The PDK used here is IHP SG13G2 with a modified .lib file: the timing, capacitance and power values were changed, while the .lef, .gds and wire RC files are unchanged. All results below are for the modified .lib, and differ from what the original PDK gives.

File: src/rtl/or_decode_pkg.sv
// or_decode_pkg: ORBIS32 opcodes, ALU sub-ops, load/store sizes and the decoded bundle type (DECODE_FPU_EN adds FPU fields)
package or_decode_pkg;
  localparam logic [5:0] OP_J     = 6'h00, OP_JAL   = 6'h01, OP_BNF  = 6'h03, OP_BF    = 6'h04;
  localparam logic [5:0] OP_NOP   = 6'h05, OP_MOVHI = 6'h06, OP_SYS  = 6'h08, OP_JR    = 6'h11;
  localparam logic [5:0] OP_JALR  = 6'h12, OP_LWZ   = 6'h21, OP_LWS  = 6'h22, OP_LBZ   = 6'h23;
  localparam logic [5:0] OP_LBS   = 6'h24, OP_LHZ   = 6'h25, OP_LHS  = 6'h26, OP_ADDI  = 6'h27;
  localparam logic [5:0] OP_ADDIC = 6'h28, OP_ANDI  = 6'h29, OP_ORI  = 6'h2A, OP_MFSPR = 6'h2D;
  localparam logic [5:0] OP_SFI   = 6'h2F, OP_MTSPR = 6'h30, OP_FPU  = 6'h32, OP_SW    = 6'h35;
  localparam logic [5:0] OP_SB    = 6'h36, OP_SH    = 6'h37, OP_ALU  = 6'h38, OP_SF    = 6'h39;
  localparam logic [3:0] ALU_ADD = 4'h0, ALU_ADDC = 4'h1, ALU_SUB = 4'h2;
  localparam logic [1:0] SZ_BYTE = 2'b00, SZ_HALF = 2'b01, SZ_WORD = 2'b10;
  typedef struct packed {
    logic [4:0]  ra, rb, rd;
    logic [31:0] imm;
    logic        alu_sub, alu_en_carry, mtspr, mfspr, set_flg, load, store, ldst_zero_ext;
    logic [1:0]  ldst_size;
    logic        ill, sys, trap;
`ifdef DECODE_FPU_EN
    logic        fpu;
    logic [7:0]  fpu_op;
`endif
  } dec_t;
  function automatic logic [31:0] sext16(input logic [15:0] v);
    return {{16{v[15]}}, v};
  endfunction
endpackage

File: src/rtl/or_decode_pipe_if.sv
// or_decode_pipe_if: fetch-side push, flush and decoded-bundle handshake (DECODE_FPU_EN adds FPU outputs)
interface or_decode_pipe_if #(parameter int PC_W = 32);
  logic            flush_in, inst_valid_in, inst_ready_out, dec_valid_out, dec_ready_in;
  logic [31:0]     inst_in, imm_out;
  logic [PC_W-1:0] pc_in, pc_out;
  logic [4:0]      reg_a_addr_out, reg_b_addr_out, reg_d_addr_out;
  logic            ctl_alu_sub_out, ctl_alu_en_carry_out, ctl_mtspr_out, ctl_mfspr_out;
  logic            ctl_set_flg_out, ctl_load_out, ctl_store_out, ctl_ldst_zero_ext_out;
  logic [1:0]      ctl_ldst_size_out;
  logic            flag_ill_inst_out, flag_syscall_out, flag_trap_out;
`ifdef DECODE_FPU_EN
  logic            ctl_fpu_out;
  logic [7:0]      fpu_op_out;
`endif
  modport master (
`ifdef DECODE_FPU_EN
    input ctl_fpu_out, fpu_op_out,
`endif
    output flush_in, inst_valid_in, inst_in, pc_in, dec_ready_in,
    input inst_ready_out, dec_valid_out, pc_out, reg_a_addr_out, reg_b_addr_out, reg_d_addr_out, imm_out,
    input ctl_alu_sub_out, ctl_alu_en_carry_out, ctl_mtspr_out, ctl_mfspr_out, ctl_set_flg_out,
    input ctl_load_out, ctl_store_out, ctl_ldst_zero_ext_out, ctl_ldst_size_out,
    input flag_ill_inst_out, flag_syscall_out, flag_trap_out
  );
  modport slave (
`ifdef DECODE_FPU_EN
    output ctl_fpu_out, fpu_op_out,
`endif
    input flush_in, inst_valid_in, inst_in, pc_in, dec_ready_in,
    output inst_ready_out, dec_valid_out, pc_out, reg_a_addr_out, reg_b_addr_out, reg_d_addr_out, imm_out,
    output ctl_alu_sub_out, ctl_alu_en_carry_out, ctl_mtspr_out, ctl_mfspr_out, ctl_set_flg_out,
    output ctl_load_out, ctl_store_out, ctl_ldst_zero_ext_out, ctl_ldst_size_out,
    output flag_ill_inst_out, flag_syscall_out, flag_trap_out
  );
endinterface

File: src/rtl/or_decode_fifo.sv
// or_decode_fifo: synchronous instruction queue with push/pop/flush; flush wins over push and pop
module or_decode_fifo #(
  parameter int DEPTH = 4,
  parameter int W     = 64
) (
  input  logic         clk_in,
  input  logic         reset_in,
  input  logic         flush_i,
  input  logic         push_i,
  input  logic         pop_i,
  input  logic [W-1:0] data_i,
  output logic [W-1:0] data_o,
  output logic         full_o,
  output logic         empty_o
);
  localparam int AW = $clog2(DEPTH);
  logic [W-1:0]  mem_q [DEPTH];
  logic [AW-1:0] wr_q, wr_d, rd_q, rd_d;
  logic [AW:0]   cnt_q, cnt_d;
  logic          do_push, do_pop;
  assign full_o  = cnt_q == (AW+1)'(DEPTH);
  assign empty_o = cnt_q == '0;
  assign do_push = push_i && !full_o && !flush_i;
  assign do_pop  = pop_i && !empty_o && !flush_i;
  assign data_o  = mem_q[rd_q];
  // pointers wrap naturally; flush returns everything to empty
  always_comb begin
    wr_d  = flush_i ? '0 : wr_q + AW'(do_push);
    rd_d  = flush_i ? '0 : rd_q + AW'(do_pop);
    cnt_d = flush_i ? '0 : cnt_q + (AW+1)'(do_push) - (AW+1)'(do_pop);
  end
  // pointer and occupancy registers
  always_ff @(posedge clk_in) begin
    if (reset_in) begin
      wr_q  <= '0;
      rd_q  <= '0;
      cnt_q <= '0;
    end else begin
      wr_q  <= wr_d;
      rd_q  <= rd_d;
      cnt_q <= cnt_d;
    end
  end
  // storage needs no reset: occupancy alone says which entries are live
  always_ff @(posedge clk_in) begin
    if (do_push) mem_q[wr_q] <= data_i;
  end
endmodule

File: src/rtl/or_decode_pipe.sv
// or_decode_pipe: queued ORBIS32 decode with registered valid/ready output; DECODE_FPU_EN makes lf.* legal
module or_decode_pipe
  import or_decode_pkg::*;
#(
  parameter int DEPTH = 4,
  parameter int PC_W  = 32
) (
  input logic clk_in,
  input logic reset_in,
  or_decode_pipe_if.slave bus
);
  logic [31+PC_W:0] head;
  logic [31:0]      ir;
  logic [5:0]       op;
  logic             full, empty, pop, load;
  logic             valid_q, valid_d;
  logic [PC_W-1:0]  pc_q, pc_d;
  dec_t             dec, dec_q, dec_d;
  or_decode_fifo #(.DEPTH(DEPTH), .W(32 + PC_W)) u_fifo (
    .clk_in(clk_in), .reset_in(reset_in), .flush_i(bus.flush_in),
    .push_i(bus.inst_valid_in), .pop_i(pop), .data_i({bus.pc_in, bus.inst_in}),
    .data_o(head), .full_o(full), .empty_o(empty)
  );
  assign ir  = head[31:0];
  assign op  = ir[31:26];
  assign pop = !empty && (!valid_q || bus.dec_ready_in);
  assign bus.inst_ready_out = !full;
  // decode of the queue head; illegal encodings leave every control line low
  always_comb begin
    dec    = '0;
    dec.ra = ir[20:16];
    dec.rb = ir[15:11];
    dec.rd = ir[25:21];
    case (op)
      OP_ALU: begin
        dec.alu_en_carry = ir[3:0] == ALU_ADDC;
        dec.alu_sub      = ir[3:0] == ALU_SUB;
        dec.ill          = ir[3:0] > ALU_SUB;
      end
      OP_ADDI: dec.imm = sext16(ir[15:0]);
      OP_ADDIC: begin
        dec.imm          = sext16(ir[15:0]);
        dec.alu_en_carry = 1'b1;
      end
      OP_LWZ, OP_LWS, OP_LBZ, OP_LBS, OP_LHZ, OP_LHS: begin
        dec.imm           = sext16(ir[15:0]);
        dec.load          = 1'b1;
        dec.ldst_zero_ext = op == OP_LWZ || op == OP_LBZ || op == OP_LHZ;
        dec.ldst_size     = (op == OP_LWZ || op == OP_LWS) ? SZ_WORD :
                            (op == OP_LBZ || op == OP_LBS) ? SZ_BYTE : SZ_HALF;
      end
      OP_SW, OP_SB, OP_SH: begin
        dec.imm       = {{16{ir[25]}}, ir[25:21], ir[10:0]};
        dec.store     = 1'b1;
        dec.ldst_size = op == OP_SW ? SZ_WORD : op == OP_SB ? SZ_BYTE : SZ_HALF;
      end
      OP_MTSPR: dec.mtspr = 1'b1;
      OP_MFSPR: dec.mfspr = 1'b1;
      OP_SF:    dec.set_flg = 1'b1;
      OP_SFI: begin
        dec.imm     = sext16(ir[15:0]);
        dec.set_flg = 1'b1;
      end
      OP_ANDI, OP_ORI: dec.imm = {16'h0, ir[15:0]};
      OP_MOVHI: dec.imm = {ir[15:0], 16'h0};
      OP_J, OP_JAL, OP_BNF, OP_BF: dec.imm = {{4{ir[25]}}, ir[25:0], 2'b00};
      OP_NOP, OP_JR, OP_JALR: ;
      OP_SYS: begin
        dec.sys  = ir[25:16] == 10'h000;
        dec.trap = ir[25:16] == 10'h100;
        dec.ill  = !(dec.sys || dec.trap);
      end
`ifdef DECODE_FPU_EN
      OP_FPU: begin
        dec.fpu    = ir[7:4] == 4'h0;
        dec.fpu_op = dec.fpu ? ir[7:0] : 8'h0;
        dec.ill    = !dec.fpu;
      end
`endif
      default: dec.ill = 1'b1;
    endcase
  end
  // output stage: flush drops the bundle, pop loads a new one, consumption empties it
  always_comb begin
    load    = pop && !bus.flush_in;
    valid_d = bus.flush_in ? 1'b0 : pop ? 1'b1 : valid_q && !bus.dec_ready_in;
    dec_d   = load ? dec : dec_q;
    pc_d    = load ? head[31+PC_W:32] : pc_q;
  end
  // output registers; reset also clears the held bundle
  always_ff @(posedge clk_in) begin
    if (reset_in) begin
      valid_q <= 1'b0;
      dec_q   <= '0;
      pc_q    <= '0;
    end else begin
      valid_q <= valid_d;
      dec_q   <= dec_d;
      pc_q    <= pc_d;
    end
  end
  assign bus.dec_valid_out         = valid_q;
  assign bus.pc_out                = pc_q;
  assign bus.reg_a_addr_out        = dec_q.ra;
  assign bus.reg_b_addr_out        = dec_q.rb;
  assign bus.reg_d_addr_out        = dec_q.rd;
  assign bus.imm_out               = dec_q.imm;
  assign bus.ctl_alu_sub_out       = dec_q.alu_sub;
  assign bus.ctl_alu_en_carry_out  = dec_q.alu_en_carry;
  assign bus.ctl_mtspr_out         = dec_q.mtspr;
  assign bus.ctl_mfspr_out         = dec_q.mfspr;
  assign bus.ctl_set_flg_out       = dec_q.set_flg;
  assign bus.ctl_load_out          = dec_q.load;
  assign bus.ctl_store_out         = dec_q.store;
  assign bus.ctl_ldst_zero_ext_out = dec_q.ldst_zero_ext;
  assign bus.ctl_ldst_size_out     = dec_q.ldst_size;
  assign bus.flag_ill_inst_out     = dec_q.ill;
  assign bus.flag_syscall_out      = dec_q.sys;
  assign bus.flag_trap_out         = dec_q.trap;
`ifdef DECODE_FPU_EN
  assign bus.ctl_fpu_out           = dec_q.fpu;
  assign bus.fpu_op_out            = dec_q.fpu_op;
`endif
endmodule

File: src/flat_wrapper.sv
// flat-port wrapper written by rule: the top's interface ports become plain ports
module or_decode_pipe_flat import or_decode_pkg::*;
#(
  parameter int DEPTH = 4,
  parameter int PC_W  = 32
)
  (clk_in, reset_in, bus_flush_in, bus_inst_valid_in, bus_inst_in, bus_pc_in, bus_dec_ready_in, bus_inst_ready_out, bus_dec_valid_out, bus_pc_out, bus_reg_a_addr_out, bus_reg_b_addr_out, bus_reg_d_addr_out, bus_imm_out, bus_ctl_alu_sub_out, bus_ctl_alu_en_carry_out, bus_ctl_mtspr_out, bus_ctl_mfspr_out, bus_ctl_set_flg_out, bus_ctl_load_out, bus_ctl_store_out, bus_ctl_ldst_zero_ext_out, bus_ctl_ldst_size_out, bus_flag_ill_inst_out, bus_flag_syscall_out, bus_flag_trap_out);
  or_decode_pipe_if #(.PC_W(PC_W)) bus_i ();
  input logic clk_in;
  input logic reset_in;
  input wire logic [$bits(bus_i.flush_in)-1:0] bus_flush_in;
  input wire logic [$bits(bus_i.inst_valid_in)-1:0] bus_inst_valid_in;
  input wire logic [$bits(bus_i.inst_in)-1:0] bus_inst_in;
  input wire logic [$bits(bus_i.pc_in)-1:0] bus_pc_in;
  input wire logic [$bits(bus_i.dec_ready_in)-1:0] bus_dec_ready_in;
  output wire logic [$bits(bus_i.inst_ready_out)-1:0] bus_inst_ready_out;
  output wire logic [$bits(bus_i.dec_valid_out)-1:0] bus_dec_valid_out;
  output wire logic [$bits(bus_i.pc_out)-1:0] bus_pc_out;
  output wire logic [$bits(bus_i.reg_a_addr_out)-1:0] bus_reg_a_addr_out;
  output wire logic [$bits(bus_i.reg_b_addr_out)-1:0] bus_reg_b_addr_out;
  output wire logic [$bits(bus_i.reg_d_addr_out)-1:0] bus_reg_d_addr_out;
  output wire logic [$bits(bus_i.imm_out)-1:0] bus_imm_out;
  output wire logic [$bits(bus_i.ctl_alu_sub_out)-1:0] bus_ctl_alu_sub_out;
  output wire logic [$bits(bus_i.ctl_alu_en_carry_out)-1:0] bus_ctl_alu_en_carry_out;
  output wire logic [$bits(bus_i.ctl_mtspr_out)-1:0] bus_ctl_mtspr_out;
  output wire logic [$bits(bus_i.ctl_mfspr_out)-1:0] bus_ctl_mfspr_out;
  output wire logic [$bits(bus_i.ctl_set_flg_out)-1:0] bus_ctl_set_flg_out;
  output wire logic [$bits(bus_i.ctl_load_out)-1:0] bus_ctl_load_out;
  output wire logic [$bits(bus_i.ctl_store_out)-1:0] bus_ctl_store_out;
  output wire logic [$bits(bus_i.ctl_ldst_zero_ext_out)-1:0] bus_ctl_ldst_zero_ext_out;
  output wire logic [$bits(bus_i.ctl_ldst_size_out)-1:0] bus_ctl_ldst_size_out;
  output wire logic [$bits(bus_i.flag_ill_inst_out)-1:0] bus_flag_ill_inst_out;
  output wire logic [$bits(bus_i.flag_syscall_out)-1:0] bus_flag_syscall_out;
  output wire logic [$bits(bus_i.flag_trap_out)-1:0] bus_flag_trap_out;
  assign bus_i.flush_in = bus_flush_in;
  assign bus_i.inst_valid_in = bus_inst_valid_in;
  assign bus_i.inst_in = bus_inst_in;
  assign bus_i.pc_in = bus_pc_in;
  assign bus_i.dec_ready_in = bus_dec_ready_in;
  assign bus_inst_ready_out = bus_i.inst_ready_out;
  assign bus_dec_valid_out = bus_i.dec_valid_out;
  assign bus_pc_out = bus_i.pc_out;
  assign bus_reg_a_addr_out = bus_i.reg_a_addr_out;
  assign bus_reg_b_addr_out = bus_i.reg_b_addr_out;
  assign bus_reg_d_addr_out = bus_i.reg_d_addr_out;
  assign bus_imm_out = bus_i.imm_out;
  assign bus_ctl_alu_sub_out = bus_i.ctl_alu_sub_out;
  assign bus_ctl_alu_en_carry_out = bus_i.ctl_alu_en_carry_out;
  assign bus_ctl_mtspr_out = bus_i.ctl_mtspr_out;
  assign bus_ctl_mfspr_out = bus_i.ctl_mfspr_out;
  assign bus_ctl_set_flg_out = bus_i.ctl_set_flg_out;
  assign bus_ctl_load_out = bus_i.ctl_load_out;
  assign bus_ctl_store_out = bus_i.ctl_store_out;
  assign bus_ctl_ldst_zero_ext_out = bus_i.ctl_ldst_zero_ext_out;
  assign bus_ctl_ldst_size_out = bus_i.ctl_ldst_size_out;
  assign bus_flag_ill_inst_out = bus_i.flag_ill_inst_out;
  assign bus_flag_syscall_out = bus_i.flag_syscall_out;
  assign bus_flag_trap_out = bus_i.flag_trap_out;
  or_decode_pipe #(.DEPTH(DEPTH), .PC_W(PC_W)) u_core (.clk_in(clk_in), .reset_in(reset_in), .bus(bus_i));
endmodule
File: config.mk
export PLATFORM = ihp-sg13g2
export DESIGN_NAME = or_decode_pipe_flat
export DESIGN_NICKNAME = d
export VERILOG_FILES = /design/src/rtl/or_decode_pkg.sv /design/src/rtl/or_decode_pipe_if.sv /design/src/rtl/or_decode_fifo.sv /design/src/rtl/or_decode_pipe.sv /design/src/flat_wrapper.sv
export SDC_FILE = /design/constraint.sdc
export NUM_CORES = 1
export LEC_CHECK = 0
export BUFFER_PORTS_ARGS = -buffer_cell sg13g2_buf_2
export CAP_MARGIN = 20
export CORE_MARGIN = 20
export CORE_UTILIZATION = 35
export DETAILED_ROUTE_END_ITERATION = 10
export LIB_FILES = /design/modified/sg13g2_stdcell_typ_1p20V_25C.lib
export PLACE_DENSITY_LB_ADDON = 0.1
export SYNTH_ARGS = -nofsm -noshare
export SYNTH_HDL_FRONTEND = slang
export SYNTH_HIERARCHICAL = 1
export SYNTH_SLANG_ARGS = --single-unit
File: constraint.sdc
create_clock -name clk_in -period 3.5 [get_ports clk_in]
set_clock_uncertainty 0.05 [all_clocks]
set_input_delay 0.35 -clock clk_in [delete_from_list [all_inputs] [get_ports clk_in]]
set_output_delay 0.35 -clock clk_in [all_outputs]
set_load 0.05 [all_outputs]
File: ihp-sg13g2_excerpts/config.mk
# Excerpt of ihp-sg13g2/config.mk
# The design's config.mk overrides what is set with ?=.
export DONT_USE_CELLS += \
sg13g2_lgcp_1 \
sg13g2_sighold \
sg13g2_slgcp_1 \
sg13g2_dfrbp_2
export IO_PLACER_V ?= Metal2
export IO_PLACER_H ?= Metal3
export MIN_ROUTING_LAYER    ?= Metal2
export MAX_ROUTING_LAYER    ?= Metal5
File: ihp-sg13g2_excerpts/tech.lef
# Excerpt of ihp-sg13g2/lef/sg13g2_tech.lef
LAYER Metal1
  TYPE ROUTING ;
  DIRECTION HORIZONTAL ;
  PITCH 0.42 ;
  WIDTH 0.16 ;
END Metal1
LAYER Metal2
  TYPE ROUTING ;
  DIRECTION VERTICAL ;
  PITCH 0.48 ;
  WIDTH 0.20 ;
END Metal2
LAYER Metal3
  TYPE ROUTING ;
  DIRECTION HORIZONTAL ;
  PITCH 0.42 ;
  WIDTH 0.20 ;
END Metal3
LAYER Metal4
  TYPE ROUTING ;
  DIRECTION VERTICAL ;
  PITCH 0.48 ;
  WIDTH 0.20 ;
END Metal4
LAYER Metal5
  TYPE ROUTING ;
  DIRECTION HORIZONTAL ;
  PITCH 0.42 ;
  WIDTH 0.20 ;
END Metal5
# Excerpt of ihp-sg13g2/lef/sg13g2_stdcell.lef
SITE CoreSite
  CLASS CORE ;
  SIZE 0.48 BY 3.78 ;
END CoreSite
File: ihp-sg13g2_excerpts/setRC.tcl
# Excerpt of ihp-sg13g2/setRC.tcl
# Resistance in kohm and capacitance in pF, per um of wire. Final timing uses extracted values instead.
set_layer_rc -layer Metal2 -resistance 2.53519E-03 -capacitance 1.69121E-04
set_layer_rc -layer Metal3 -resistance 1.54329E-03 -capacitance 1.82832E-04
set_layer_rc -layer Metal4 -resistance 6.31424E-04 -capacitance 1.66454E-04
set_layer_rc -layer Metal5 -resistance 6.84051E-04 -capacitance 8.57431E-05
set_wire_rc -signal -resistance 2.07259E-03 -capacitance 1.73072E-04
set_wire_rc -clock -resistance 2.48603E-03 -capacitance 1.44812E-04
File: ihp-sg13g2_excerpts/modified/cells.lib
/* Modified .lib (not the original IHP SG13G2 values) */
/* An excerpt, not the whole library; the values are the modified ones that the flow read. Cells:
   for some kinds of gate, the type with the most total area after synthesis of the first run. Some
   cells of the worst setup path after layout of the first run are included. Some of that path's
   arcs have their delay table, with only the index points near the path's slews and loads. Where
   several tables fit an arc's edges, the slowest sets its delay; tables that set no delay on this
   path are left out. Further tables are examples, with their first few index points only. Other
   cells, attributes and tables are omitted. */
/* /design/modified/sg13g2_stdcell_typ_1p20V_25C.lib (modified) */
library (sg13g2_stdcell_typ_1p20V_25C) {
  delay_model : table_lookup;
  capacitive_load_unit (1,pf);
  leakage_power_unit : "1pW";
  time_unit : "1ns";
  voltage_unit : "1V";
  nom_voltage : 1.2;
  power_lut_template (POWER_7x7ds1) {
    variable_1 : input_transition_time;
    variable_2 : total_output_net_capacitance;
  }
  lu_table_template (TIMING_DELAY_7x7ds1) {
    variable_1 : input_net_transition;
    variable_2 : total_output_net_capacitance;
  }
  power_lut_template (passive_POWER_7x1ds1) {
    variable_1 : input_transition_time;
  }
  cell (sg13g2_a21oi_1) {
    area : 9.072;
    cell_leakage_power : 80.1339;
    pin (Y) {
      direction : "output";
      function : "!((A1*A2)+B1)";
    }
    pin (A1) {
      direction : "input";
      capacitance : 0.00301392;
    }
    pin (A2) {
      direction : "input";
      capacitance : 0.00304949;
    }
    pin (B1) {
      direction : "input";
      capacitance : 0.00287829;
    }
  }
  cell (sg13g2_a221oi_1) {
    area : 14.5152;
    pin (Y) {
      direction : "output";
      function : "!((A1*A2)+(B1*B2)+C1)";
      timing () {
        related_pin : "A2";
        timing_sense : negative_unate;
        timing_type : combinational;
        when : "(A1 * !B1 * !B2 * !C1)";
        cell_fall (TIMING_DELAY_7x7ds1) {
          index_1 ("0.0966, 0.174");
          index_2 ("0.001, 0.0234");
          values ( \
            "0.100768, 0.219634", \
            "0.127764, 0.257725" \
          );
        }
      }
    }
    pin (A1) {
      direction : "input";
      capacitance : 0.00296655;
    }
    pin (A2) {
      direction : "input";
      capacitance : 0.00300247;
    }
    pin (B1) {
      direction : "input";
      capacitance : 0.00292453;
    }
    pin (B2) {
      direction : "input";
      capacitance : 0.00302059;
    }
    pin (C1) {
      direction : "input";
      capacitance : 0.0028559;
    }
  }
  cell (sg13g2_and2_1) {
    area : 9.072;
    cell_leakage_power : 52.2918;
    pin (X) {
      direction : "output";
      function : "(A*B)";
    }
    pin (A) {
      direction : "input";
      capacitance : 0.00366129;
    }
    pin (B) {
      direction : "input";
      capacitance : 0.00365201;
    }
  }
  cell (sg13g2_and4_1) {
    area : 14.5152;
    pin (X) {
      direction : "output";
      function : "(A*B*C*D)";
      timing () {
        related_pin : "B";
        timing_sense : positive_unate;
        timing_type : combinational;
        cell_rise (TIMING_DELAY_7x7ds1) {
          index_1 ("0.0966, 0.174, 0.3294");
          index_2 ("0.001, 0.0234, 0.039");
          values ( \
            "0.17118, 0.262194, 0.311721", \
            "0.19681, 0.289417, 0.339146", \
            "0.236625, 0.332448, 0.382559" \
          );
        }
      }
    }
    pin (A) {
      direction : "input";
      capacitance : 0.00341247;
    }
    pin (B) {
      direction : "input";
      capacitance : 0.00359394;
    }
    pin (C) {
      direction : "input";
      capacitance : 0.00358731;
    }
    pin (D) {
      direction : "input";
      capacitance : 0.00359878;
    }
  }
  cell (sg13g2_buf_1) {
    area : 7.2576;
    pin (X) {
      direction : "output";
      function : "A";
      timing () {
        related_pin : "A";
        timing_sense : positive_unate;
        timing_type : combinational;
        cell_rise (TIMING_DELAY_7x7ds1) {
          index_1 ("0.0966, 0.174, 0.3294, 0.6408");
          index_2 ("0.0234, 0.039, 0.0648");
          values ( \
            "0.129828, 0.167801, 0.23028", \
            "0.148578, 0.186478, 0.249063", \
            "0.176352, 0.214182, 0.276483", \
            "0.216637, 0.254142, 0.316364" \
          );
        }
      }
    }
    pin (A) {
      direction : "input";
      capacitance : 0.00255763;
    }
  }
  cell (sg13g2_buf_16) {
    area : 45.36;
    cell_leakage_power : 1136.02;
    pin (X) {
      direction : "output";
      function : "A";
    }
    pin (A) {
      direction : "input";
      capacitance : 0.0192664;
    }
  }
  cell (sg13g2_dfrbpq_1) {
    area : 48.9888;
    cell_leakage_power : 326.73;
    pin (Q) {
      direction : "output";
      function : "IQ";
      timing () {
        related_pin : "CLK";
        timing_sense : non_unate;
        timing_type : rising_edge;
        cell_rise (TIMING_DELAY_7x7ds1) {
          index_1 ("0.0186, 0.0966, 0.174");
          index_2 ("0.0234, 0.039, 0.0648");
          values ( \
            "0.232634, 0.278116, 0.353579", \
            "0.272687, 0.318291, 0.393378", \
            "0.299513, 0.345105, 0.420181" \
          );
        }
      }
    }
    pin (CLK) {
      direction : "input";
      capacitance : 0.00304665;
      internal_power () {
        rise_power (passive_POWER_7x1ds1) {
          index_1 ("0.0186, 0.0966");
          values ( \
            "0.00839557, 0.00810198" \
          );
        }
      }
    }
    pin (D) {
      direction : "input";
      capacitance : 0.00156158;
    }
    pin (RESET_B) {
      direction : "input";
      capacitance : 0.00559533;
    }
    ff (IQ,IQN) {
      clear : "RESET_B'";
      clocked_on : "CLK";
      next_state : "D";
    }
  }
  cell (sg13g2_inv_1) {
    area : 5.4432;
    cell_leakage_power : 24.5712;
    pin (Y) {
      direction : "output";
      function : "!(A)";
      timing () {
        related_pin : "A";
        timing_sense : negative_unate;
        timing_type : combinational;
        cell_rise (TIMING_DELAY_7x7ds1) {
          index_1 ("0.0186, 0.0966");
          index_2 ("0.001, 0.0234, 0.039");
          values ( \
            "0.0224155, 0.0925376, 0.139669", \
            "0.0434184, 0.138843, 0.187853" \
          );
        }
      }
    }
    pin (A) {
      direction : "input";
      capacitance : 0.00346961;
    }
  }
  cell (sg13g2_mux2_1) {
    area : 18.144;
    cell_leakage_power : 194.608;
    pin (X) {
      direction : "output";
      function : "(!S*A0)+(S*A1)";
      internal_power () {
        related_pin : "S";
        rise_power (POWER_7x7ds1) {
          index_1 ("0.0186, 0.0966");
          index_2 ("0.001, 0.0234");
          values ( \
            "0.0105291, 0.0109705", \
            "0.0104231, 0.0108422" \
          );
        }
      }
    }
    pin (A0) {
      direction : "input";
      capacitance : 0.00300299;
    }
    pin (A1) {
      direction : "input";
      capacitance : 0.00311538;
    }
    pin (S) {
      direction : "input";
      capacitance : 0.00545433;
    }
  }
  cell (sg13g2_mux4_1) {
    area : 38.1024;
    pin (X) {
      direction : "output";
      function : "(A0*(!S0*!S1))+(A1*(S0*!S1))+(A2*(!S0*S1))+(A3*(S0*S1))";
      timing () {
        related_pin : "S0";
        timing_sense : negative_unate;
        timing_type : combinational;
        when : "(A2 * !A3 * S1)";
        cell_fall (TIMING_DELAY_7x7ds1) {
          index_1 ("0.174, 0.3294");
          index_2 ("0.039, 0.0648");
          values ( \
            "0.399311, 0.463", \
            "0.437961, 0.501632" \
          );
        }
      }
    }
    pin (A0) {
      direction : "input";
      capacitance : 0.00300499;
    }
    pin (A1) {
      direction : "input";
      capacitance : 0.00298052;
    }
    pin (A2) {
      direction : "input";
      capacitance : 0.00300353;
    }
    pin (A3) {
      direction : "input";
      capacitance : 0.00307023;
    }
    pin (S0) {
      direction : "input";
      capacitance : 0.00890868;
    }
    pin (S1) {
      direction : "input";
      capacitance : 0.00541949;
    }
  }
  cell (sg13g2_nand2_1) {
    area : 7.2576;
    cell_leakage_power : 36.5605;
    pin (Y) {
      direction : "output";
      function : "!(A*B)";
      timing () {
        related_pin : "A";
        timing_sense : negative_unate;
        timing_type : combinational;
        cell_rise (TIMING_DELAY_7x7ds1) {
          index_1 ("0.0186, 0.0966, 0.174");
          index_2 ("0.001, 0.0234, 0.039");
          values ( \
            "0.0231724, 0.0885975, 0.132698", \
            "0.0445797, 0.132103, 0.177777", \
            "0.0552629, 0.166574, 0.217703" \
          );
        }
      }
      internal_power () {
        related_pin : "B";
        rise_power (POWER_7x7ds1) {
          index_1 ("0.0186, 0.0966, 0.174");
          index_2 ("0.001, 0.0234, 0.039");
          values ( \
            "0.00187979, 0.00202197, 0.00199818", \
            "0.00173278, 0.00189078, 0.00189579", \
            "0.00184489, 0.00183136, 0.00186712" \
          );
        }
      }
    }
    pin (A) {
      direction : "input";
      capacitance : 0.00378057;
    }
    pin (B) {
      direction : "input";
      capacitance : 0.00390134;
    }
  }
  cell (sg13g2_nor2_1) {
    area : 7.2576;
    cell_leakage_power : 44.7787;
    pin (Y) {
      direction : "output";
      function : "!(A+B)";
    }
    pin (A) {
      direction : "input";
      capacitance : 0.00322312;
    }
    pin (B) {
      direction : "input";
      capacitance : 0.0030942;
    }
  }
  cell (sg13g2_nor3_1) {
    area : 9.072;
    pin (Y) {
      direction : "output";
      function : "!(A+B+C)";
      timing () {
        related_pin : "B";
        timing_sense : negative_unate;
        timing_type : combinational;
        cell_rise (TIMING_DELAY_7x7ds1) {
          index_1 ("0.0186, 0.0966, 0.174");
          index_2 ("0.001, 0.0234");
          values ( \
            "0.0677624, 0.256657", \
            "0.0916588, 0.283949", \
            "0.106802, 0.308876" \
          );
        }
      }
    }
    pin (A) {
      direction : "input";
      capacitance : 0.00319164;
    }
    pin (B) {
      direction : "input";
      capacitance : 0.0032036;
    }
    pin (C) {
      direction : "input";
      capacitance : 0.00307269;
    }
  }
  cell (sg13g2_o21ai_1) {
    area : 9.072;
    cell_leakage_power : 50.656;
    pin (Y) {
      direction : "output";
      function : "!((A1+A2)*B1)";
      timing () {
        related_pin : "A1";
        timing_sense : negative_unate;
        timing_type : combinational;
        cell_rise (TIMING_DELAY_7x7ds1) {
          index_1 ("0.0186, 0.0966");
          index_2 ("0.001, 0.0234, 0.039");
          values ( \
            "0.0668415, 0.223627, 0.330984", \
            "0.0953483, 0.256032, 0.363672" \
          );
        }
      }
    }
    pin (A1) {
      direction : "input";
      capacitance : 0.00502361;
    }
    pin (A2) {
      direction : "input";
      capacitance : 0.00497749;
    }
    pin (B1) {
      direction : "input";
      capacitance : 0.00478235;
    }
  }
  cell (sg13g2_or2_1) {
    area : 9.072;
    cell_leakage_power : 67.788;
    pin (X) {
      direction : "output";
      function : "(A+B)";
      timing () {
        related_pin : "A";
        timing_sense : positive_unate;
        timing_type : combinational;
        cell_rise (TIMING_DELAY_7x7ds1) {
          index_1 ("0.0186, 0.0966, 0.174");
          index_2 ("0.001, 0.0234");
          values ( \
            "0.0913141, 0.198192", \
            "0.151519, 0.259245", \
            "0.190345, 0.29948" \
          );
        }
      }
    }
    pin (A) {
      direction : "input";
      capacitance : 0.00269094;
    }
    pin (B) {
      direction : "input";
      capacitance : 0.00250386;
    }
  }
  cell (sg13g2_tiehi) {
    area : 7.2576;
    cell_leakage_power : 45.8722;
    pin (L_HI) {
      direction : "output";
      function : "1";
    }
  }
  cell (sg13g2_xnor2_1) {
    area : 14.5152;
    cell_leakage_power : 142.18;
    pin (Y) {
      direction : "output";
      function : "!(A^B)";
      timing () {
        related_pin : "A";
        timing_sense : non_unate;
        timing_type : combinational;
        cell_rise (TIMING_DELAY_7x7ds1) {
          index_1 ("0.0186, 0.0966");
          index_2 ("0.001, 0.0234, 0.039");
          values ( \
            "0.0734347, 0.25166, 0.373068", \
            "0.110616, 0.295087, 0.416987" \
          );
        }
      }
    }
    pin (A) {
      direction : "input";
      capacitance : 0.00640884;
    }
    pin (B) {
      direction : "input";
      capacitance : 0.00580067;
    }
  }
}
The following results are with the modified .lib, not the original.
---- Use of the excerpt's cells after synthesis of the first run ----
cells by type
  cell type         number  area (um^2)
  dfrbpq_1          356     17,440.0
  mux2_1            253     4,590.4
  mux4_1            64      2,438.6
  nand2_1           129     936.2
  buf_16            15      680.4
  a21oi_1           69      626.0
  a221oi_1          38      551.6
  buf_1             33      239.5
  nor2_1            29      210.5
  o21ai_1           19      172.4
  nor3_1            18      163.3
  inv_1             28      152.4
  xnor2_1           5       72.6
  and2_1            5       45.4
  and4_1            2       29.0
  or2_1             3       27.2
  tiehi             2       14.5
  other types (27)  129     1,806.6
  all cells         1,197   30,196.5

---- Worst setup path after layout of the first run, arc by arc ----
Extracted parasitics: loads include the wires, and delays are computed at the effective capacitance, not at the whole load.
launch
  kind .................................... reg2reg
  launch clock arrival .................... 0.2459 ns
arcs
  cell type  timing arc  edges         wire delay to the input (ns)  input transition (ns)  load (pF)  cell delay (ns)
  dfrbpq_1   CLK to Q    rise to rise  0.0000                        0.0222                 0.0638     0.3517
  buf_1      A to X      rise to rise  0.0010                        0.2751                 0.0530     0.2379
  mux4_1     S0 to X     rise to fall  0.0007                        0.1920                 0.0555     0.4430
  buf_1      A to X      fall to fall  0.0026                        0.2002                 0.0284     0.1565
  nor2_1     B to Y      fall to rise  0.0002                        0.0831                 0.0180     0.1546
  and4_1     B to X      rise to rise  0.0001                        0.1609                 0.0327     0.3140
  buf_1      A to X      rise to rise  0.0009                        0.1633                 0.0323     0.1674
  buf_1      A to X      rise to rise  0.0004                        0.1199                 0.0347     0.1626
  a221oi_1   A2 to Y     rise to fall  0.0007                        0.1281                 0.0063     0.1412
  nor3_1     B to Y      fall to rise  0.0001                        0.1208                 0.0028     0.1118
end of the path
  data arrival time ....................... 2.4932 ns
  data required time ...................... 3.5572 ns
  slack ................................... 1.0640 ns

The following results are with the modified .lib, not the original.
==> results of run 1 <==
[power groups by stage]
stage | registers (mW) | logic, mW | clock network [mW]
final | 4.72 | 0.867 | 3.45
after global routing | 4.75 | 0.945 | 3.64
after CTS | 4.73 | 0.872 | 3.51
after detailed placement | 4.76 | 0.865 | 0
after global placement | 4.76 | 0.863 | 0
after floorplan | 4.74 | 0.679 | 0
[cell families after synthesis]
family | count (synthesis) | synth area share
AND/OR/NAND/NOR | 240 | 0.06622
flip-flops | 356 | 0.5776
AO/OA/AOI/OAI | 145 | 0.05196
XOR/XNOR | 7 | 0.003365
buffers and inverters | 126 | 0.06501
other | 2 | 0.0004807
multiplexers | 321 | 0.2354
[stage by stage]
stage	instance area, µm²	instances	utilization	worst slack, ps
2_1_floorplan	32770	1551	-	1581
3_3_place_gp	33310	1735	0.3953	1151
3_5_place_dp	33310	1735	0.3953	1047
4_1_cts	35900	1793	0.4261	1032
5_1_grt	35900	1793	0.4261	881.2
6_report	35900	1793	0.4261	1064
[layout make-up]
type / instances / share of cell area
clock buffer: 57 / 0.07201
clock inverter: 1 / 0.0003032
inverter: 31 / 0.005054
multi-input combinational: 713 / 0.3002
sequential: 356 / 0.4857
tie: 356 / 0.07196
timing repair buffer: 279 / 0.06469
[sequential cells by signal, summed over array words and instances (netlist names), 2 cells and up]
signal                        flops
u_core/bus.pc_out                32
u_core/u_fifo/wr_q                2
u_core/bus.reg_d_addr_out         5
u_core/bus.reg_b_addr_out         5
u_core/bus.ctl_ldst_size_out      2
u_core/bus.imm_out               32
u_core/bus.reg_a_addr_out         5
u_core/u_fifo/cnt_q               3
u_core/u_fifo/mem_q             256
u_core/u_fifo/rd_q                2
[cell usage in the layout (no fill, tap or decap), drive strengths merged, types with 4 or more instances in the layout]
cell	n
dfrbpq	356
tiehi	356
buf	336
mux2	257
nand2	131
a21oi	71
mux4	64
a221oi	38
nor2	33
inv	32
o21ai	19
nor3	18
a22oi	15
nand2b	10
nor4	8
nand3	7
nor2b	7
and2	6
xnor2	5
nand3b	5
nand4	4
or2	4
[critical path, delay by kind of cell, from the launching register on]
family          cells  cell delay, ps
compound gates      1             140
mux                 1             440
simple gates        3             570
buf+inv             4             730
flops               1             350
[metal layers]
metal | vias up | GRT usage | share of wire
Metal1 | 5526 | - | -
Metal2 | 4731 | 0.1670 | 0.52
Metal3 | 125 | 0.1220 | 0.47
Metal4 | 2 | 0.0007970 | 0.014
Metal5 | - | 0 | 0.000065
[final timing paths]
kind / end / cells after the start
setup / recovery: u_core/bus.imm_out[6] / 9
hold / removal: u_core/bus.dec_valid_out / 2
setup reg to reg: u_core/bus.imm_out[6] / 9
hold reg to reg: u_core/bus.imm_out[2] / 2
==> impl_metrics.csv, run 1 <==
group,metric,value,unit
critical_path,required,3560,ps
yosys,yosysWarnings,5,
floorplanning,rows,76,
flow_run,maxCapViolations,0,
clock_tree,cts-buffers-inserted,54,
clock_tree,clock-sinks,356,
critical_path,cp-start-kind,"flop",
global_routing,grt_pass1_vias,11470,
detailed_routing,wl,61350,µm
detailed_routing,ant_nets,0,
yosys,synth_area_leaders,"dfrbpq_1 (58%), mux2_1 (15%), mux4_1 (8.1%)",
floorplanning,taps,0,
clock_tree,clk_latency,250,ps
power_and_ir_drop,fin_total_pwr,9.042,mW
yosys,synth_top_area_frac,0.5776,
layout,diodes,0,
sta,hold_viol,0,
detailed_routing,post-route-drc-count,0,
yosys,synth_seq_cells,356,
power_and_ir_drop,p_int,7.131,mW
layout,final_nets,1860,
placement,place_hpwl,47250,µm
placement,gp_congestion,0.5084,
critical_path,cpMaxStageDelayCell,"mux4_1",
power_and_ir_drop,netSwitchingFraction,0.2110,
critical_path,worstSetupPathType,"reg2reg",
yosys,yosysUniqueCellTypes,44,
critical_path,cp-end-kind,"flop",
yosys,syn_area,0.03020,mm²
clock_tree,cts_hold_buf,0,
power_and_ir_drop,p_leak,2522,nW
yosys,synthFlopType,"dfrbpq_1",
yosys,synth_most_common_cell,"dfrbpq_1",
clock_tree,post_cts_resized,0,
critical_path,critPathArrivalTime,2490,ps
layout,multi_input_area,0.01078,mm²
detailed_routing,wl_metal4,872,µm
global_routing,grt-ovfl-total,0,
sta,whs,237.1,ps
floorplanning,die_w,333.7,µm
clock_tree,htree_levels,3,
detailed_routing,via_per_inst,5.791,
detailed_routing,dr.pass1.iters,4,
clock_tree,cts_setup_buffers,0,
detailed_routing,via_count,10380,
yosys,synth_cells,1197,
sta,tightest_slew,654.2,ps
floorplanning,dieArea,0.1114,mm²
power_and_ir_drop,power_per_cell_area,251.8,mW/mm²
power_and_ir_drop,comb_power_share,0.096,
sta,tns,0,ps
floorplanning,io_pins,163,
critical_path,r2r-start,"u_core/u_fifo/rd_q[0]",
floorplanning,core-area,0.08425,mm²
power_and_ir_drop,clkPwrFrac,0.382,
critical_path,path_cells,"buf_1 -> mux4_1 -> buf_1 -> nor2_1 -> and4_1 -> buf_1 -> buf_1 -> a221oi_1 -> nor3_1",
yosys,ys_seq_area_frac,0.5776,
detailed_routing,wire_per_inst,34.22,µm
floorplanning,die_h,333.7,µm
layout,fillers,4967,
sta,slew_viol_final,0,
clock_tree,clk_path_buf_depth,3,
clock_tree,clk_pin_slew,20,ps
sta,setup_viol,0,
yosys,synthTopCellsByCount,"dfrbpq_1 (356), mux2_1 (253), nand2_1 (129)",
power_and_ir_drop,pwr-share-seq,0.522,
critical_path,critPathMaxFanout,8,
critical_path,max_stage_delay,440,ps
run_status,status,"finished clean",
floorplanning,initial_core_util,0.3584,
sta,max_freq,410.5,MHz
sta,post-route-period-util,0.6960,
hold_path,hp-class,"in2reg",
clock_tree,cts_tree,"done",
yosys,syn_area_per_cell,25.23,µm²
power_and_ir_drop,ir_drop,3.782,mV
power_and_ir_drop,p_switching,1.908,mW
sta,drv_fanout,0,
layout,ff_latch_area,0.01744,mm²
global_routing,grtUsageTotal,0.07137,
critical_path,startpoint,"u_core/u_fifo/rd_q[0]",
hold_path,min_from,"bus_flush_in",
global_routing,grt_pass1_wl,90180,µm
sta,slew_headroom,0.7391,
critical_path,r2r_slack,1060,ps
clock_tree,root_buffer,"buf_16",
yosys,synth_top_cell_by_area,"dfrbpq_1",
global_routing,grt_max_degree,9,
sta,fin_crit,2436,ps
critical_path,critical_path.most_common_cell,"buf_1",
sta,rsz0062_at_grt,"no",
global_routing,antenna_found_initial,0,
detailed_routing,drtIter0Drc,373,
detailed_routing,metal3_length,28570,µm
layout,drive_above_1_share,0.1361,
placement,portBuffers,162,
detailed_routing,wl_metal2,31910,µm
layout,syn_to_final_growth,18.90,%
Power figures use the tool's default switching activity.
==> run 2, diff against run 1 <==
clock period = 2.1 ns   (was 3.5 ns; I/O delays follow)
The following results are with the modified .lib, not the original.
==> run 2 against run 1 <==
Flip-flop and latch count stayed put; hold slack worse by 150 ps; die area unchanged; non-clock buffer count up 46; critical path type unchanged; highest routed layer is now Metal4.
==> impl_metrics.csv, run 2 (synthesis gave the netlist of run 1 again) <==
group,metric,value,unit
run_status,status,"finished clean",
sta,slew_headroom,0.8302,
sta,rsz0062_at_grt,"no",
power_and_ir_drop,ir_drop,7.057,mV
global_routing,antenna_found_initial,0,
layout,syn_to_final_growth,20.40,%
critical_path,path_cells,"buf_8 -> buf_2 -> mux4_1 -> buf_2 -> or3_1 -> o21ai_1 -> a22oi_1 -> nor2_1 -> or4_1 -> a221oi_1",
detailed_routing,via_per_inst,5.785,
sta,tns,0,ps
flow_run,maxCapViolations,0,
floorplanning,die_h,333.7,µm
layout,final_nets,1906,
clock_tree,cts_hold_buf,0,
sta,max_freq,516.5,MHz
clock_tree,clk_path_buf_depth,3,
layout,largest-register,"u_core/u_fifo/mem_q",
placement,dp.cells,1778,
critical_path,required,2140,ps
global_routing,metal2_usage,0.1675,
detailed_routing,wl_metal4,992,µm
global_routing,grtUsageTotal,0.07260,
detailed_routing,wl,62630,µm
global_routing,grt-ovfl-total,0,
critical_path,worstSetupPathType,"reg2reg",
sta,fin_crit,1936,ps
critical_path,cp-start-kind,"flop",
global_routing,grt_pass1_wl,91900,µm
power_and_ir_drop,p_leak,2508,nW
placement,place_hpwl,48990,µm
clock_tree,htree_levels,3,
global_routing,grt_busiest_layer,"Metal2",
detailed_routing,post-route-drc-count,0,
global_routing,grt_pass1_vias,11810,
critical_path,r2r_slack,160,ps
floorplanning,io_pins,163,
detailed_routing,wl_metal2,32180,µm
detailed_routing,via_count,10640,
floorplanning,die_w,333.7,µm
detailed_routing,ant_nets,0,
clock_tree,cts_tree,"done",
clock_tree,clk_latency,250,ps
layout,final_cell_mix,"dfrbpq_1 (356), tiehi (356), mux2_1 (253), buf_2 (192), nand2_1 (129)",
floorplanning,taps,0,
critical_path,cpMaxStageDelayCell,"mux4_1",
detailed_routing,dr.pass1.iters,5,
floorplanning,core-area,0.08425,mm²
power_and_ir_drop,power_per_cell_area,414.9,mW/mm²
floorplanning,rows,76,
global_routing,grt_max_degree,9,
critical_path,max_stage_delay,310,ps
sta,drv_fanout,0,
sta,slew_viol_final,0,
placement,gp_congestion,0.5095,
floorplanning,dieArea,0.1114,mm²
sta,setup_viol,0,
sta,hold_viol,0,
global_routing,metal3_usage,0.1254,
sta,tightest_slew,425.8,ps
floorplanning,initial_core_util,0.3584,
layout,drive_above_1_share,0.1517,
layout,fin_cells,1839,
clock_tree,cts-buffers-inserted,54,
sta,post-route-period-util,0.9220,
critical_path,critical_path.most_common_cell,"buf_2",
hold_path,hp-class,"in2reg",
detailed_routing,metal3_length,29460,µm
critical_path,critPathArrivalTime,1980,ps
detailed_routing,wire_per_inst,34.06,µm
clock_tree,clock-sinks,356,
global_routing,grt_use_metal4,0.001480,
layout,diodes,0,
critical_path,cp-end-kind,"flop",
clock_tree,root_buffer,"buf_16",
critical_path,critPathMaxFanout,8,
layout,largest_reg_flops,256,
clock_tree,clk_pin_slew,20,ps
placement,portBuffers,162,
detailed_routing,drtIter0Drc,384,
[run 2: per-stage QoR]
stage | worst slack, ps | cell area, µm² | hold slack, ps | total power [mW] | util
3_3_place_gp | 118.7 | 33740 | 263.7 | 9.406 | 0.4004
5_1_grt | 17.81 | 36360 | 56.42 | 15.62 | 0.4315
2_1_floorplan | 181.3 | 32770 | 219.7 | 9.032 | -
3_5_place_dp | 119.6 | 33740 | 265.5 | 9.415 | 0.4004
6_report | 163.7 | 36360 | 87.76 | 15.09 | 0.4315
4_1_cts | 97.57 | 36330 | 48.73 | 15.20 | 0.4312
[run 2: cell type report]
| type | count | area [µm²] |
|---|---|---|
| fillers | 4913 | 47900 |
| flip-flops and latches | 356 | 17440 |
| multi-input cells | 713 | 10780 |
| repair buffers | 325 | 2776 |
| clock buffers | 57 | 2586 |
| tie cells | 356 | 2584 |
| inverters | 31 | 181.4 |
| clock inverters | 1 | 10.89 |
[run 2: what timing repair did]
item                                   CTS  global route
gates resized for setup                  0             1
endpoints found under the hold margin    0             0
setup buffers                            0             3
setup endpoints to repair                0             5
[run 2: power by group]
part | switching [mW] | internal [mW] | total, mW
registers | 0.238 | 7.64 | 7.88
logic | 0.739 | 0.749 | 1.49
clock network | 2.20 | 3.52 | 5.72
[run 2: path summary, 6_finish.rpt]
check | from | endpoint | depth (start not counted)
setup / recovery | u_core/u_fifo/rd_q[0] | u_core/bus.flag_ill_inst_out | 10
hold / removal | reset_in | u_core/bus.reg_d_addr_out[2] | 2
setup reg to reg | u_core/u_fifo/rd_q[0] | u_core/bus.flag_ill_inst_out | 10
hold reg to reg | u_core/bus.reg_a_addr_out[4] | u_core/bus.reg_a_addr_out[4] | 2
[run 2: metal layers]
metal | up-vias | part of all wire
Metal4 | 0 | 0.016
Metal2 | 4902 | 0.51
Metal1 | 5617 | -
Metal3 | 119 | 0.47
Metal5 | - | 0
[run 2: worst max-delay path: cells and delay by family (launching register included)]
kind	cells	cell delay [ps]
simple gates	3	540
flops	1	200
buf+inv	3	330
mux	1	310
compound gates	3	350
==> run 3, diff against run 2 <==
ABC_AREA = 1   (was not set)
GPL_ROUTABILITY_DRIVEN = 0   (was not set)
The following results are with the modified .lib, not the original.
==> run 3 against run 2 <==
Flip-flop and latch count is the same; count of clock-buffer cells in the layout did not move; register-to-register slack about the same; first-iteration DRC count is 56% higher; critical endpoint is now u_core/bus.imm_out[28]; hold slack got worse by 9.4 ps; die area increased by 1.3%; cell count up 41%; critical path type unchanged; setup slack worse by 11 ps; largest power group unchanged; clock power grew 0.7%.
==> impl_metrics.csv, run 3 <==
group,metric,value,unit
run_status,status,"finished clean",
critical_path,max_stage_delay,180,ps
floorplanning,initial_core_util,0.3560,
layout,final_core_util,0.4388,
sta,post-route-period-util,0.9273,
yosys,synth_area_leaders,"dfrbpq_1 (57%), a21oi_1 (12%), nor2_1 (7.8%)",
detailed_routing,drtIter0Drc,598,
hold_path,hp-class,"in2reg",
sta,drv_fanout,0,
clock_tree,clock-sinks,356,
layout,largest-register,"u_core/u_fifo/mem_q",
yosys,ys_seq_area_frac,0.5693,
critical_path,critPathMaxFanout,8,
global_routing,grt_pass1_wl,102400,µm
yosys,synth_most_common_cell,"a21oi_1",
sta,rsz0062_at_grt,"no",
flow_run,maxCapViolations,0,
critical_path,required,2170,ps
floorplanning,die_w,335.9,µm
yosys,synth_top_area_frac,0.5693,
detailed_routing,wire_per_inst,25.98,µm
critical_path,cp-start-kind,"flop",
critical_path,cp-end-kind,"flop",
global_routing,grt_pass1_vias,14910,
floorplanning,io_pins,163,
detailed_routing,ant_nets,0,
sta,fin_crit,1947,ps
sta,slew_headroom,0.8297,
sta,tightest_slew,427.0,ps
floorplanning,rows,77,
sta,tns,0,ps
yosys,synth_cells,1892,
clock_tree,cts_tree,"done",
detailed_routing,dr.pass1.iters,4,
yosys,synth_top_cell_by_area,"dfrbpq_1",
critical_path,cpLargestDelayFamily,"buffers and inverters",
clock_tree,root_buffer,"buf_16",
layout,drive_above_1_share,0.1258,
clock_tree,clk_path_buf_depth,3,
floorplanning,die_h,335.9,µm
sta,max_freq,513.5,MHz
yosys,synthTopCellsByCount,"a21oi_1 (418), dfrbpq_1 (356), nor2_1 (330)",
sta,hold_viol,0,
critical_path,cp_num_buf_inv,6,
global_routing,grt-ovfl-total,0,
critical_path,critical_path.most_common_cell,"buf_1",
sta,slew_viol_final,0,
layout,syn_to_final_growth,23.27,%
clock_tree,cts-buffers-inserted,54,
power_and_ir_drop,p_leak,2472,nW
placement,place_hpwl,53040,µm
global_routing,grt_max_degree,9,
clock_tree,htree_levels,3,
yosys,synthFlopType,"dfrbpq_1",
layout,final_nets,2651,
layout,diodes,0,
layout,largest_reg_flops,256,
critical_path,critPathArrivalTime,2020,ps
placement,portBuffers,162,
yosys,syn_area_per_cell,16.19,µm²
layout,final_cell_mix,"a21oi_1 (418), dfrbpq_1 (356), tiehi (356), nor2_1 (330), buf_1 (215)",
critical_path,path_cells,"buf_1 -> buf_1 -> a21oi_1 -> a22oi_1 -> buf_2 -> inv_4 -> nor2_2 -> nand3_1 -> nor2b_2 -> buf_1 -> a21oi_2 -> buf_1 -> nor3_1 -> nor2_1",
yosys,synth_seq_cells,356,
layout,fillers,5345,
layout,ff_latch_area,0.01744,mm²
power_and_ir_drop,power_per_cell_area,400.6,mW/mm²
yosys,syn_area,0.03064,mm²
detailed_routing,wl,67140,µm
global_routing,antenna_found_initial,0,
detailed_routing,via_per_inst,5.455,
global_routing,grtUsageTotal,0.07745,
layout,final_common_cell,"a21oi_1",
floorplanning,taps,0,
floorplanning,dieArea,0.1128,mm²
power_and_ir_drop,ir_drop,5.144,mV
floorplanning,core-area,0.08606,mm²
sta,setup_viol,0,
clock_tree,clk_latency,250,ps
detailed_routing,post-route-drc-count,0,
clock_tree,clk_pin_slew,20,ps
detailed_routing,via_count,14100,
layout,multi_input_area,0.01082,mm²
critical_path,cpMaxStageDelayCell,"dfrbpq_1",
critical_path,worstSetupPathType,"reg2reg",
yosys,yosysWarnings,5,
yosys,yosysUniqueCellTypes,26,
==> run 3: layout make-up <==
| type | instances | share of cell area |
|---|---|---|
| sequential | 356 | 0.4618 |
| multi-input combinational | 1244 | 0.2865 |
| timing repair buffer | 417 | 0.09205 |
| clock buffer | 57 | 0.06846 |
| tie | 356 | 0.06841 |
| inverter | 153 | 0.02253 |
| clock inverter | 1 | 0.0002883 |
==> run 3: metrics by stage <==
step	std cells	worst slack [ps]	hold WS [ps]	instance area [µm²]	power (mW)
3_3_place_gp	2521	180.0	250.7	35120	9.388
6_report	2584	152.7	78.38	37770	15.13
4_1_cts	2579	128.5	14.89	37720	15.24
3_5_place_dp	2521	135.8	256.7	35120	9.413
5_1_grt	2584	5.180	21.63	37770	15.72
2_1_floorplan	2246	254.9	219.7	33210	8.903
==> run 3: final timing paths <==
kind / endpoint / depth (start not counted) / slack (ps) / from
worst max-delay path: u_core/bus.imm_out[28] / 14 / 150 / u_core/u_fifo/rd_q[0]
worst min-delay path: u_core/bus.dec_valid_out / 2 / 80 / bus_flush_in
worst min register to register: u_core/bus.reg_d_addr_out[2] / 2 / 260 / u_core/bus.reg_d_addr_out[2]
worst max register to register: u_core/bus.imm_out[28] / 14 / 150 / u_core/u_fifo/rd_q[0]
==> run 3: metal layers <==
layer   GRT usage  up-vias  routed length [µm]
Metal5          0        -                   0
Metal4   0.001885        0                1205
Metal3     0.1276      164               30130
Metal2     0.1861     6342               35800
Metal1          -     7591                   -
==> run 3: power by group <==
group          switching, mW  internal (mW)
Clock                   2.24           3.52
Combinational          0.900          0.527
Sequential             0.281           7.66
==> run 3: cells by family (layout without fill, tap and decap cells) <==
family | count (synthesis) | count (layout) | share of synthesized area
other cells | 2 | 356 | 0.0004738
xor+xnor | 1 | 1 | 0.0004738
compound gates | 620 | 620 | 0.1957
flops | 356 | 356 | 0.5693
buf+inv | 290 | 628 | 0.07717
simple gates | 623 | 623 | 0.1569
==> run 3: repair_timing <==
| item | in CTS | in global routing |
|---|---|---|
| resized for setup | 0 | 5 |
| endpoints found under the setup margin | 0 | 26 |
| setup buffers | 0 | 5 |
| hold buffers | 0 | 0 |
